**src/rtl/cla_seq_adder_ctrl_pkg.sv**
```systemverilog
// rtl/cla_seq_adder_ctrl_pkg.sv - shared constants, FSM encoding and index sizing for cla_seq_adder_ctrl
package cla_seq_adder_ctrl_pkg;

  localparam int NIBBLE_W = 4;

  typedef enum logic [1:0] {
    IDLE = 2'd0,
    RUN  = 2'd1,
    DONE = 2'd2
  } state_t;

  // Width of the nibble index counter; never narrower than one bit.
  function automatic int idx_width(input int nslice);
    return (nslice > 1) ? $clog2(nslice) : 1;
  endfunction

endpackage

```
**src/rtl/cla_seq_adder_ctrl_cla4.sv**
```systemverilog
// rtl/cla_seq_adder_ctrl_cla4.sv - 4-bit carry-lookahead adder slice
module cla_seq_adder_ctrl_cla4 (
  input  logic [3:0] a,
  input  logic [3:0] b,
  input  logic       ci,
  output logic [3:0] s,
  output logic       co
);

  logic [3:0] g;
  logic [3:0] p;
  logic [3:0] c;

  // Generate/propagate lookahead: every carry is a flat function of g, p and ci.
  always_comb begin
    g    = a & b;
    p    = a ^ b;
    c[0] = ci;
    c[1] = g[0] | (p[0] & ci);
    c[2] = g[1] | (p[1] & g[0]) | (p[1] & p[0] & ci);
    c[3] = g[2] | (p[2] & g[1]) | (p[2] & p[1] & g[0]) | (p[2] & p[1] & p[0] & ci);
    co   = g[3] | (p[3] & g[2]) | (p[3] & p[2] & g[1]) | (p[3] & p[2] & p[1] & g[0])
         | (p[3] & p[2] & p[1] & p[0] & ci);
    s    = p ^ c;
  end

endmodule

```
**src/rtl/cla_seq_adder_ctrl.sv**
```systemverilog
// rtl/cla_seq_adder_ctrl.sv - nibble-serial wide adder around one CLA slice; CLA_SEQ_SUB_EN adds subtract via op
module cla_seq_adder_ctrl
  import cla_seq_adder_ctrl_pkg::*;
#(
  parameter int WIDTH = 16
) (
  input  logic             clk,
  input  logic             rst,
  input  logic             in_valid,
  output logic             in_ready,
  input  logic [WIDTH-1:0] a,
  input  logic [WIDTH-1:0] b,
  input  logic             cin,
`ifdef CLA_SEQ_SUB_EN
  input  logic             op,
`endif
  output logic             out_valid,
  input  logic             out_ready,
  output logic [WIDTH-1:0] sum,
  output logic             cout,
  output logic             busy
);

  localparam int NSLICE = WIDTH / NIBBLE_W;
  localparam int IDX_W  = idx_width(NSLICE);
  localparam logic [IDX_W-1:0] IDX_LAST = IDX_W'(NSLICE - 1);

  state_t              state;
  logic [IDX_W-1:0]    idx;
  logic                carry;
  logic [WIDTH-1:0]    a_reg;
  logic [WIDTH-1:0]    b_reg;
`ifdef CLA_SEQ_SUB_EN
  logic                op_reg;
`endif

  int                  base;
  logic [NIBBLE_W-1:0] slice_a;
  logic [NIBBLE_W-1:0] slice_b;
  logic [NIBBLE_W-1:0] slice_s;
  logic                slice_co;

  // Accepting only in IDLE keeps operations strictly non-overlapping.
  assign in_ready = (state == IDLE) && !rst;

  // Select the current nibble of each latched operand for the shared slice.
  always_comb begin
    base    = int'(idx) * NIBBLE_W;
    slice_a = a_reg[base +: NIBBLE_W];
    slice_b = b_reg[base +: NIBBLE_W];
`ifdef CLA_SEQ_SUB_EN
    if (op_reg) slice_b = ~slice_b;
`endif
  end

  cla_seq_adder_ctrl_cla4 u_slice (
    .a  (slice_a),
    .b  (slice_b),
    .ci (carry),
    .s  (slice_s),
    .co (slice_co)
  );

  // Controller FSM: latch operands, walk nibbles LSB first, then hold the result until taken.
  always_ff @(posedge clk) begin
    if (rst) begin
      state     <= IDLE;
      idx       <= '0;
      carry     <= 1'b0;
      a_reg     <= '0;
      b_reg     <= '0;
`ifdef CLA_SEQ_SUB_EN
      op_reg    <= 1'b0;
`endif
      sum       <= '0;
      cout      <= 1'b0;
      out_valid <= 1'b0;
      busy      <= 1'b0;
    end else begin
      case (state)
        IDLE: begin
          if (in_valid) begin
            a_reg <= a;
            b_reg <= b;
`ifdef CLA_SEQ_SUB_EN
            op_reg <= op;
            // Subtraction is a + ~b + 1, so the incoming carry is forced to 1.
            carry  <= op ? 1'b1 : cin;
`else
            carry  <= cin;
`endif
            idx   <= '0;
            sum   <= '0;
            busy  <= 1'b1;
            state <= RUN;
          end
        end
        RUN: begin
          sum[base +: NIBBLE_W] <= slice_s;
          carry <= slice_co;
          idx   <= idx + IDX_W'(1);
          if (idx == IDX_LAST) begin
            cout  <= slice_co;
            state <= DONE;
          end
        end
        DONE: begin
          // out_valid rises on the first DONE edge; the handshake only counts once it is visible.
          if (out_valid && out_ready) begin
            out_valid <= 1'b0;
            busy      <= 1'b0;
            state     <= IDLE;
          end else begin
            out_valid <= 1'b1;
          end
        end
        default: begin
          state <= IDLE;
        end
      endcase
    end
  end

endmodule

```
**config.mk**
```make
export PLATFORM = asap7
export DESIGN_NAME = cla_seq_adder_ctrl
export DESIGN_NICKNAME = d
export VERILOG_FILES = /design/src/rtl/cla_seq_adder_ctrl_pkg.sv /design/src/rtl/cla_seq_adder_ctrl_cla4.sv /design/src/rtl/cla_seq_adder_ctrl.sv
export SDC_FILE = /design/constraint.sdc
export NUM_CORES = 1
export LEC_CHECK = 0
export ABC_AREA = 1
export ABC_CLOCK_PERIOD_IN_PS = 601
export BUFFER_PORTS_ARGS = -buffer_cell BUFx3_ASAP7_75t_R
export CAP_MARGIN = 10
export CORE_MARGIN = 1
export CORE_UTILIZATION = 30
export CORNER = TC
export DETAILED_ROUTE_END_ITERATION = 10
export GPL_TIMING_DRIVEN = 0
export PLACE_DENSITY = 0.58
export SETUP_SLACK_MARGIN = 50.0
export SYNTH_ARGS = -nofsm -noshare
export SYNTH_HDL_FRONTEND = slang
export SYNTH_SLANG_ARGS = --single-unit
export TNS_END_PERCENT = 20
```
**constraint.sdc**
```tcl
# times in ps, capacitances in fF
create_clock -name clk -period 601 [get_ports clk]
set_clock_uncertainty 15 [all_clocks]
set_input_delay 0 -clock clk [delete_from_list [all_inputs] [get_ports clk]]
set_output_delay 0 -clock clk [all_outputs]
set_load 2 [all_outputs]
```
**asap7_excerpts/config.mk**
```make
# From asap7/config.mk (excerpt)
# A value set with ?= is a default, which the design's own settings replace.
export DONT_USE_CELLS          = *x1p*_ASAP7* *xp*_ASAP7*
export DONT_USE_CELLS          += SDF* ICG*
export PLACE_DENSITY ?= 0.60
export MIN_ROUTING_LAYER       ?= M2
export MIN_CLK_ROUTING_LAYER   ?= M4
export MAX_ROUTING_LAYER       ?= M7
```
**asap7_excerpts/tech.lef**
```lef
# From asap7/lef/asap7_tech_1x_201209.lef (excerpt)
LAYER M1
  TYPE ROUTING ;
  DIRECTION VERTICAL ;
  PITCH 0.036 ;
  WIDTH 0.018 ;
END M1
LAYER M2
  TYPE ROUTING ;
  DIRECTION HORIZONTAL ;
  WIDTH 0.018 ;
  PITCH 0.045 0.036 ;
END M2
LAYER M3
  TYPE ROUTING ;
  DIRECTION VERTICAL ;
  PITCH 0.036 ;
  WIDTH 0.018 ;
END M3
LAYER M4
  TYPE ROUTING ;
  DIRECTION HORIZONTAL ;
  PITCH 0.048 ;
  WIDTH 0.024 ;
END M4
LAYER M5
  TYPE ROUTING ;
  DIRECTION VERTICAL ;
  PITCH 0.048 ;
  WIDTH 0.024 ;
END M5
LAYER M6
  TYPE ROUTING ;
  DIRECTION HORIZONTAL ;
  PITCH 0.064 ;
  WIDTH 0.032 ;
END M6
LAYER M7
  TYPE ROUTING ;
  DIRECTION VERTICAL ;
  PITCH 0.064 ;
  WIDTH 0.032 ;
  TYPE ROUTING ;
  DIRECTION VERTICAL ;
END M7
# From asap7/lef/asap7sc7p5t_28_R_1x_220121a.lef (excerpt)
SITE asap7sc7p5t
  CLASS CORE ;
  SIZE 0.054 BY 0.270 ;
END asap7sc7p5t
```
**asap7_excerpts/setRC.tcl**
```tcl
# From asap7/setRC.tcl (excerpt)
# kohm/um and fF/um, for estimates until the routed wires are extracted.
set_layer_rc -layer M2 -resistance 4.62311E-02 -capacitance 1.84542E-01
set_layer_rc -layer M3 -resistance 3.63251E-02 -capacitance 1.53955E-01
set_layer_rc -layer M4 -resistance 2.03083E-02 -capacitance 1.89434E-01
set_layer_rc -layer M5 -resistance 1.93005E-02 -capacitance 1.71593E-01
set_layer_rc -layer M6 -resistance 1.18619E-02 -capacitance 1.76146E-01
set_layer_rc -layer M7 -resistance 1.25311E-02 -capacitance 1.47030E-01
set_wire_rc -signal -resistance 3.23151E-02 -capacitance 1.73323E-01
set_wire_rc -clock -resistance 5.13971E-02 -capacitance 1.44549E-01
```
**asap7_excerpts/cells.lib**
```liberty
/* An excerpt, not the whole library; the values are those that the flow read. Cells: for some kinds
   of gate, the type with the most total area after synthesis (run 1). Some cells of the worst setup
   path after synthesis (run 1) are included. Delay tables are given for some arcs of that path.
   Further tables are examples, with their first few index points only. Units and nominal
   conditions, the same in each file, are given once. Other cells, attributes and tables are
   omitted. */
/* asap7/lib/NLDM/asap7sc7p5t_INVBUF_RVT_TT_nldm_220122.lib.gz */
library (asap7sc7p5t_INVBUF_RVT_TT_nldm_211120) {
  delay_model : table_lookup;
  capacitive_load_unit (1,ff);
  leakage_power_unit : "1pW";
  time_unit : "1ps";
  voltage_unit : "1V";
  nom_temperature : 25;
  nom_voltage : 0.7;
  operating_conditions (PVT_0P7V_25C) {
    process : 1;
    temperature : 25;
    voltage : 0.7;
  }
  lu_table_template (delay_template_7x7_x1) {
    variable_1 : input_net_transition;
    variable_2 : total_output_net_capacitance;
  }
  cell (INVx1_ASAP7_75t_R) {
    area : 0.04374;
    pin (Y) {
      direction : output;
      function : "!A";
      timing () {
        related_pin : "A";
        timing_sense : negative_unate;
        timing_type : combinational;
        cell_fall (delay_template_7x7_x1) {
          index_1 ("5, 10, 20, 40, 80, 160, 320");
          index_2 ("0.72, 1.44, 2.88, 5.76, 11.52, 23.04, 46.08");
          values ( \
            "6.00518, 8.39622, 13.0781, 22.4237, 41.1426, 78.379, 153.031", \
            "7.71302, 10.1596, 14.8368, 24.1492, 42.761, 80.0613, 154.617", \
            "10.1061, 13.3743, 18.4017, 27.697, 46.399, 83.5346, 158.105", \
            "13.269, 17.8226, 24.5832, 35.049, 53.655, 90.7296, 165.181", \
            "17.3575, 23.7179, 33.1966, 47.1425, 68.0362, 105.158, 179.514", \
            "22.5185, 31.2389, 44.3655, 63.7283, 92.1292, 134.491, 208.906", \
            "28.6074, 40.4989, 58.5851, 85.3283, 124.678, 182.428, 267.697" \
          );
        }
      }
    }
    pin (A) {
      direction : input;
      capacitance : 0.619928;
    }
  }
}
/* asap7/lib/NLDM/asap7sc7p5t_OA_RVT_TT_nldm_211120.lib.gz */
library (asap7sc7p5t_OA_RVT_TT_nldm_211120) {
  cell (OA211x2_ASAP7_75t_R) {
    area : 0.11664;
    leakage_power () {
      value : 158.446;
    }
    pin (Y) {
      direction : output;
      function : "(A1 * B * C) + (A2 * B * C)";
    }
    pin (A1) {
      direction : input;
      capacitance : 0.488092;
    }
    pin (A2) {
      direction : input;
      capacitance : 0.516908;
    }
    pin (B) {
      direction : input;
      capacitance : 0.393812;
    }
    pin (C) {
      direction : input;
      capacitance : 0.404454;
    }
  }
}
/* asap7/lib/NLDM/asap7sc7p5t_SEQ_RVT_TT_nldm_220123.lib */
library (asap7sc7p5t_SEQ_RVT_TT_nldm_220123) {
  power_lut_template (passive_power_template_7x1) {
    variable_1 : input_transition_time;
  }
  cell (DFFHQNx1_ASAP7_75t_R) {
    area : 0.2916;
    leakage_power () {
      value : 229.737;
    }
    pin (QN) {
      direction : output;
      function : "IQN";
    }
    pin (CLK) {
      direction : input;
      capacitance : 0.474736;
      internal_power () {
        when : "(!D * !QN)";
        fall_power (passive_power_template_7x1) {
          index_1 ("5, 10, 20");
          values ( \
            "0.573837, 0.570405, 0.564506" \
          );
        }
      }
    }
    pin (D) {
      direction : input;
      capacitance : 0.558822;
    }
    ff (IQN,IQNN) {
      clocked_on : "CLK";
      next_state : "!D";
    }
  }
}
/* asap7/lib/NLDM/asap7sc7p5t_SIMPLE_RVT_TT_nldm_211120.lib.gz */
library (asap7sc7p5t_SIMPLE_RVT_TT_nldm_211120) {
  lu_table_template (delay_template_7x7_x1) {
    variable_1 : input_net_transition;
    variable_2 : total_output_net_capacitance;
  }
  power_lut_template (power_template_7x7_x1) {
    variable_1 : input_transition_time;
    variable_2 : total_output_net_capacitance;
  }
  cell (FAx1_ASAP7_75t_R) {
    area : 0.20412;
    pin (CON) {
      direction : output;
      function : "(!A * !B) + (!A * !CI) + (!B * !CI)";
    }
    pin (SN) {
      direction : output;
      function : "(A * B * !CI) + (A * !B * CI) + (!A * B * CI) + (!A * !B * !CI)";
      timing () {
        related_pin : "CI";
        timing_sense : non_unate;
        timing_type : combinational;
        cell_rise (delay_template_7x7_x1) {
          index_1 ("5, 10, 20, 40, 80, 160, 320");
          index_2 ("0.72, 1.44, 2.88, 5.76, 11.52, 23.04, 46.08");
          values ( \
            "34.3885, 47.2193, 72.7181, 123.609, 225.25, 428.707, 835.12", \
            "35.89, 48.6914, 74.2647, 125.187, 226.877, 430.037, 836.721", \
            "38.7299, 51.8091, 77.2825, 128.524, 230.091, 433.257, 839.835", \
            "44.0567, 57.8318, 83.7153, 134.337, 236.245, 439.271, 845.92", \
            "52.5308, 67.8266, 96.0809, 147.543, 248.952, 453.355, 860.197", \
            "63.9024, 82.0724, 114.234, 171.471, 275.354, 477.231, 886.614", \
            "78.4557, 100.234, 139.526, 206.513, 322.354, 530.306, 940.816" \
          );
        }
      }
    }
    pin (A) {
      direction : input;
      capacitance : 1.82696;
    }
    pin (B) {
      direction : input;
      capacitance : 1.99671;
    }
    pin (CI) {
      direction : input;
      capacitance : 1.49446;
    }
  }
  cell (NAND2x1_ASAP7_75t_R) {
    area : 0.08748;
    leakage_power () {
      value : 91.2355;
    }
    pin (Y) {
      direction : output;
      function : "(!A) + (!B)";
      internal_power () {
        related_pin : "B";
        rise_power (power_template_7x7_x1) {
          index_1 ("5, 10");
          index_2 ("0.72, 1.44, 2.88");
          values ( \
            "0.193895, 0.201608, 0.207855", \
            "0.186267, 0.19231, 0.1993" \
          );
        }
      }
    }
    pin (A) {
      direction : input;
      capacitance : 0.990183;
    }
    pin (B) {
      direction : input;
      capacitance : 0.990331;
    }
  }
  cell (NOR2x1_ASAP7_75t_R) {
    area : 0.08748;
    leakage_power () {
      value : 82.0628;
    }
    pin (Y) {
      direction : output;
      function : "(!A * !B)";
    }
    pin (A) {
      direction : input;
      capacitance : 1.00136;
    }
    pin (B) {
      direction : input;
      capacitance : 1.01718;
    }
  }
}
```
## Use of the excerpt's cells after synthesis (run 1)

Cells by type:

| cell type | number | area of all instances (µm²) |
|---|---|---|
| DFFHQNx1 | 56 | 16.330 |
| NAND2x1 | 40 | 3.499 |
| NOR2x1 | 32 | 2.799 |
| OA211x2 | 24 | 2.799 |
| INVx1 | 43 | 1.881 |
| FAx1 | 2 | 0.408 |
| other types (23) | 136 | 14.842 |
| total | 333 | 42.559 |

## Cell delays on the worst setup path before layout (run 1)

Ideal clock, no wire load.

| start of the path | value |
|---|---|
| path kind | reg2reg |
| clock arrival at the launching flip-flop | 0.0 ps |

Arc by arc:

| cell type | pins | edges | slew at the input (ps) | fanout | load capacitance (fF) | arc delay (ps) | arrival at the output (ps) |
|---|---|---|---|---|---|---|---|
| DFFHQNx1 | CLK -> QN | rise -> fall | 0.0 | 1 | 2.34 | 54.1 | 54.1 |
| BUFx12f | A -> Y | fall -> fall | 31.2 | 9 | 14.03 | 28.2 | 82.3 |
| BUFx12f | A -> Y | fall -> fall | 14.4 | 10 | 9.51 | 21.2 | 103.5 |
| NOR2x1 | B -> Y | fall -> rise | 11.0 | 6 | 3.09 | 19.5 | 123.0 |
| AO22x1 | A2 -> Y | rise -> rise | 32.4 | 1 | 0.87 | 30.5 | 153.5 |
| AOI221x1 | C -> Y | rise -> fall | 14.3 | 1 | 2.00 | 19.9 | 173.4 |
| FAx1 | B -> CON | fall -> rise | 40.6 | 2 | 1.87 | 41.0 | 214.3 |
| INVx1 | A -> Y | rise -> fall | 55.5 | 1 | 1.49 | 20.4 | 234.8 |
| FAx1 | CI -> SN | fall -> rise | 22.7 | 4 | 1.99 | 62.4 | 297.2 |
| AO32x1 | A1 -> Y | rise -> rise | 67.8 | 1 | 0.53 | 35.6 | 332.8 |
| AND2x2 | B -> Y | rise -> rise | 12.6 | 1 | 0.56 | 19.6 | 352.4 |

| end of the path | value |
|---|---|
| arrival time | 352.4 ps |
| data required time | 568.8 ps |
| setup slack | 216.4 ps |

==> flow_summary_export.csv, run 1 <==
group,metric,value,unit
sta,fmax,2270,MHz
global_routing,grt_pass1_wl,1470,um
synth,yosys_warnings,1,
drt,final_antenna_net_count,0,
sta,hold_viol_final,0,
cts,clockBufferDepth,2,
synth,synth.avg_cell_area,0.128,um^2
global_routing,grt_pass1_vias,3339,
sta,relSlewSlack,0.665,
finish,final_cell_mix,"BUFx2, DFFHQNx1, BUFx3",
global_routing,grt.overflow.total,0,
placement,dp.cells,474,
placement,port_buffers,55,
floorplanning,core,138,um^2
placement,place_area,49.9,um^2
placement,gp_congestion,0.525,
drt,routed_wl,912,um
sta,fin_crit,441,ps
min_path,hold_class,"input pin to register",
finish,design_area,60.6,um^2
floorplanning,dieWidth,13.9,um
setup_path,cp.arrival,478,ps
cts,cts_hold_buf,101,
drt,remaining_drc_errors,0,
drt,vias,3408,
global_routing,grt_max_degree,18,
sta,setup_viol,0,
cts,h-tree-depth,2,
floorplanning,die_area,193,um^2
setup_path,crit_path_max_fanout,10,
setup_path,critPathCaptureType,"register",
finish,areaGrowthSynthToFinish,42.4,%
cts,cts_setup_buffers,0,
synth,syn_inst,333,
floorplanning,die_h,13.9,um
drt,drt_pass1_iterations,3,
finish,nets,568,
sta,grt_setup_unrepaired,"no",
floorplanning,ios,57,
global_routing,grt_use_total,0.0589,
sta,tightestPinTransition,107,ps
finish,fillers,738,
power_and_ir_drop,irDropWorstVdd,1650,uV
cts,cts_tree,"done",
cts,cts_resized,0,
drt,routedWlPerCell,1.48,um
outcome,outcome,"completed",
placement,hpwlAfterDp,645,um
sta,setup_tns,0,ps
setup_path,worst-endpoint-required,637,ps
synth,yosysUniqueCellTypes,29,
synth,synth_nets,372,
finish,layout.cells.most_common,"BUFx2",
drt,vias_per_cell,5.53,
cts,root_buffer,"BUFx4",
finish,antennaDiodeCount,0,
cts,clk_pin_slew,31,ps
power_and_ir_drop,power.leakage,56.3,nW
power_and_ir_drop,power.total,0.000271,W
synth,syn_area,42.6,um^2
setup_path,critical_path_class,"register to register",
cts,insertion_delay,61,ps
cts,cts.sinks,56,
power_and_ir_drop,power_density,4470,nW/um^2
setup_path,start_kind,"register",
floorplanning,rows,43,
cts,cts_buffers,5,
finish,drive_gt1_frac,0.570,
synth,synth-seq-area-share,0.384,
sta,min_period_over_period,0.734,
drt,drt-initial-drc-count,40,
flow_run,maxCapViolations,0,
finish,fin_cells,616,
sta,drv_slew,0,
synth,synth-seq-cells,56,
floorplanning,start_util,0.309,
## stage by stage
step | setup slack [ps] | utilization | hold WS (ps)
finish | 160 | 0.439 | 2.65
floorplan | 216 | - | -4.16
global placement | 163 | 0.362 | 11.1
global route | 141 | 0.439 | 0.0771
detailed placement | 160 | 0.362 | 11.2
CTS | 159 | 0.422 | -50.0
## final timing paths
kind / slack, ps / endpoint / start / depth (start not counted)
worst min register to register: 55 / sum[3]$_SDFFE_PP0P_ / sum[3]$_SDFFE_PP0P_ / 3
worst min-delay path: 3 / b_reg[10]$_SDFFE_PP0P_ / b[10] / 5
worst max-delay path: 160 / sum[5]$_SDFFE_PP0P_ / idx[0]$_SDFFE_PP0P_ / 11
worst max register to register: 160 / sum[5]$_SDFFE_PP0P_ / idx[0]$_SDFFE_PP0P_ / 11
## critical path, cell delays in order (launching register included)
cell and delay, ps:
DFFHQNx1 64, BUFx12f 28, INVx8 13, BUFx12f 21
NOR2x1 22, AO22x1 35, AOI221x1 20, FAx1 33
INVx1 22, FAx1 88, AO32x1 41, AND2x2 20
## cell type report
cell class / instances / area [um^2] / area share
multi-input combinational: 214 / 22.2 / 0.367
sequential: 56 / 16.3 / 0.269
clock inverter: 1 / 0.117 / 0.00192
timing repair buffer: 189 / 14.6 / 0.241
buffer: 18 / 1.91 / 0.0315
clock buffer: 7 / 0.831 / 0.0137
tap: 86 / 2.51 / 0.0414
inverter: 45 / 2.08 / 0.0344
## synth_stat cells (all sizes together)
cell type | n | area [um^2]
FA | 2 | 0.408
AOI221 | 2 | 0.408
AO22 | 2 | 0.262
AO32 | 8 | 0.933
INV | 45 | 2.08
OR2 | 2 | 0.175
XOR2 | 2 | 0.335
AOI21 | 11 | 1.28
NAND3 | 1 | 0.160
NOR2 | 38 | 3.67
AOI211 | 1 | 0.175
BUF | 18 | 1.91
DFFHQN | 56 | 16.3
AND3 | 3 | 0.262
AO21 | 6 | 0.525
OA211 | 24 | 2.80
AND2 | 26 | 2.33
NAND2 | 41 | 3.65
OA21 | 25 | 2.55
OAI21 | 19 | 2.22
OR3 | 1 | 0.0875
## kinds of logic (layout without fill, tap and decap cells)
group | after synthesis | in the layout | synth area share
compound gates | 98 | 98 | 0.262
xor+xnor | 2 | 2 | 0.00788
fa+ha+maj | 2 | 2 | 0.00959
buf+inv | 63 | 260 | 0.0939
flops | 56 | 56 | 0.384
simple gates | 112 | 112 | 0.243
## where the power goes
| group | leakage, nW | switching [W] | internal (W) | total [W] |
|---|---|---|---|---|
| registers | 12.5 | 0.00000502 | 0.000119 | 0.000124 |
| logic | 42.6 | 0.0000403 | 0.0000436 | 0.0000839 |
| clock network | 1.19 | 0.0000364 | 0.0000264 | 0.0000628 |
## metal layers
metal / vias to the layer above / GRT usage / routed length [um]
M1: 1473 / - / -
M7: - / 0 / 0
M5: 0 / 0.0163 / 31
M4: 30 / 0.0232 / 52
M3: 102 / 0.118 / 440
M2: 1803 / 0.130 / 388
M6: 0 / 0 / 0
(Power assumes the default switching activity.)
==> run 2, diff against run 1 <==
--- a/config.mk
+++ b/config.mk
@@ -6,7 +6,7 @@
 export NUM_CORES = 1
 export LEC_CHECK = 0
 export ABC_AREA = 1
-export ABC_CLOCK_PERIOD_IN_PS = 601
+export ABC_CLOCK_PERIOD_IN_PS = 435
 export BUFFER_PORTS_ARGS = -buffer_cell BUFx3_ASAP7_75t_R
 export CAP_MARGIN = 10
 export CORE_MARGIN = 1
==> constraint.sdc (replaced) <==
# times in ps, capacitances in fF
create_clock -name clk -period 435 [get_ports clk]
set_clock_uncertainty 15 [all_clocks]
set_input_delay 0 -clock clk [delete_from_list [all_inputs] [get_ports clk]]
set_output_delay 0 -clock clk [all_outputs]
set_load 2 [all_outputs]
==> flow_summary_export.csv, run 2 (synthesized netlist as in run 1, its figures left out) <==
group,metric,value,unit
outcome,outcome,"completed",
sta,fin_crit,368,ps
min_path,hold_start,"b[15]",
cts,insertion_delay,61,ps
global_routing,grt_pass1_vias,3381,
placement,gp_congestion,0.525,
sta,fmax,2720,MHz
setup_path,slowest_stage,"DFFHQNx1",
setup_path,crit_path_max_fanout,10,
sta,tightestPinTransition,96.0,ps
setup_path,cp_num_cells,10,
sta,hold_ws,2.72,ps
drt,vias,3437,
cts,cts.sinks,56,
global_routing,grt_max_degree,18,
floorplanning,ios,57,
power_and_ir_drop,irDropWorstVdd,2290,uV
setup_path,crit_buf_inv,3,
sta,relSlewSlack,0.700,
drt,routedWlPerCell,1.46,um
setup_path,critPathCaptureType,"register",
power_and_ir_drop,power_density,6140,nW/um^2
drt,routed_wl,921,um
finish,nets,581,
drt,final_antenna_net_count,0,
setup_path,max_stage_delay,64,ps
finish,fin_cells,629,
setup_path,worst-endpoint-required,471,ps
power_and_ir_drop,power.leakage,58.7,nW
finish,drive_gt1_frac,0.587,
cts,h-tree-depth,2,
cts,cts_tree,"done",
sta,hold_viol_final,0,
min_path,holdPathStages,5,
cts,clk_pin_slew,31,ps
floorplanning,die_area,193,um^2
floorplanning,start_util,0.309,
min_path,hold_path_end,"b_reg[15]$_SDFFE_PP0P_",
global_routing,grt_pass1_wl,1490,um
setup_path,cpMostUsedCell,"FAx1",
cts,clockBufferDepth,2,
global_routing,grt_use_total,0.0594,
flow_run,maxCapViolations,0,
sta,setup_viol,0,
drt,drt_pass1_iterations,4,
floorplanning,core,138,um^2
drt,remaining_drc_errors,0,
floorplanning,rows,43,
sta,grt_setup_unrepaired,"no",
setup_path,ff2ff_setup_slack,67,ps
finish,final_cell_mix,"BUFx2, BUFx3, DFFHQNx1",
floorplanning,die_h,13.9,um
setup_path,critical_path_class,"register to register",
sta,drv_slew,0,
placement,hpwlAfterDp,645,um
setup_path,crit_family,"buffers and inverters",
finish,areaGrowthSynthToFinish,45.5,%
cts,root_buffer,"BUFx4",
setup_path,cp_cell_sequence,"BUFx4f -> AND2x4 -> AO22x2 -> AOI221x1 -> FAx1 -> INVx1 -> FAx1 -> BUFx3 -> AO32x1 -> AND2x2",
cts,cts_buffers,5,
floorplanning,dieWidth,13.9,um
setup_path,worstRegToRegCells,10,
setup_path,worstReg2RegStart,"idx[1]$_SDFFE_PP0P_",
global_routing,grt.overflow.total,0,
sta,setup_tns,0,ps
setup_path,cp.arrival,404,ps
min_path,hold_class,"input pin to register",
setup_path,r2r_end,"sum[9]$_SDFFE_PP0P_",
finish,layout.cells.most_common,"BUFx2",
drt,drt-initial-drc-count,37,
drt,vias_per_cell,5.46,
setup_path,start_kind,"register",
setup_path,crit_start,"idx[1]$_SDFFE_PP0P_",
finish,antennaDiodeCount,0,
placement,port_buffers,55,
placement,dp.cells,474,
sta,min_period_over_period,0.847,
[run 2: area by class of cell]
| type | count | area [um^2] |
|---|---|---|
| well taps | 86 | 2.51 |
| fillers | 741 | 76.0 |
| repair buffers | 202 | 15.7 |
| multi-input cells | 214 | 22.4 |
| clock inverters | 1 | 0.117 |
| clock buffers | 7 | 0.831 |
| plain buffers | 18 | 1.90 |
| inverters | 45 | 2.08 |
| flip-flops and latches | 56 | 16.3 |
[run 2: repair_timing]
action	4_1_cts	5_1_grt
endpoints found under the setup margin	12	11
cloned	0	0
setup buffers	6	8
hold buffers	102	31
resized for setup	7	0
pin swaps	2	4
hold endpoints to repair	43	27
[run 2: worst max-delay path by stage]
stage                           end  slack, ps
6_report        sum[9]$_SDFFE_PP0P_         67
5_1_grt         sum[1]$_SDFFE_PP0P_         50
4_1_cts         sum[5]$_SDFFE_PP0P_         50
3_5_place_dp    sum[5]$_SDFFE_PP0P_         -6
3_3_place_gp    sum[1]$_SDFFE_PP0P_         -3
2_1_floorplan  sum[13]$_SDFFE_PP0P_         50
[run 2: worst min-delay path, cell delays in order]
cell	delay (ps)
BUFx2	15
BUFx3	16
BUFx2	17
OA211x2	29
BUFx2	18
[run 2: per-stage QoR]
stage               worst slack [ps]  area, um^2   util  power [W]
floorplan                       50.4        42.6      -   0.000252
global placement               -3.38        49.9  0.362   0.000271
detailed placement             -5.64        49.9  0.362   0.000271
CTS                             50.4        59.0  0.428   0.000376
global route                    49.7        61.9  0.449   0.000394
finish                          66.7        61.9  0.449   0.000381
[run 2: routing by layer]
layer  share of wire  GRT usage  wire length (um)
M2              0.42      0.131               390
M7                 0          0                 0
M3              0.48      0.119               445
M4             0.058     0.0232                53
M6                 0          0                 0
M5             0.034     0.0163                31
[run 2: power by group]
part	total, W	internal [W]	leakage, nW	switching [W]
logic	0.000122	0.0000650	44.9	0.0000571
clock network	0.0000869	0.0000365	1.19	0.0000504
registers	0.000172	0.000165	12.5	0.00000686
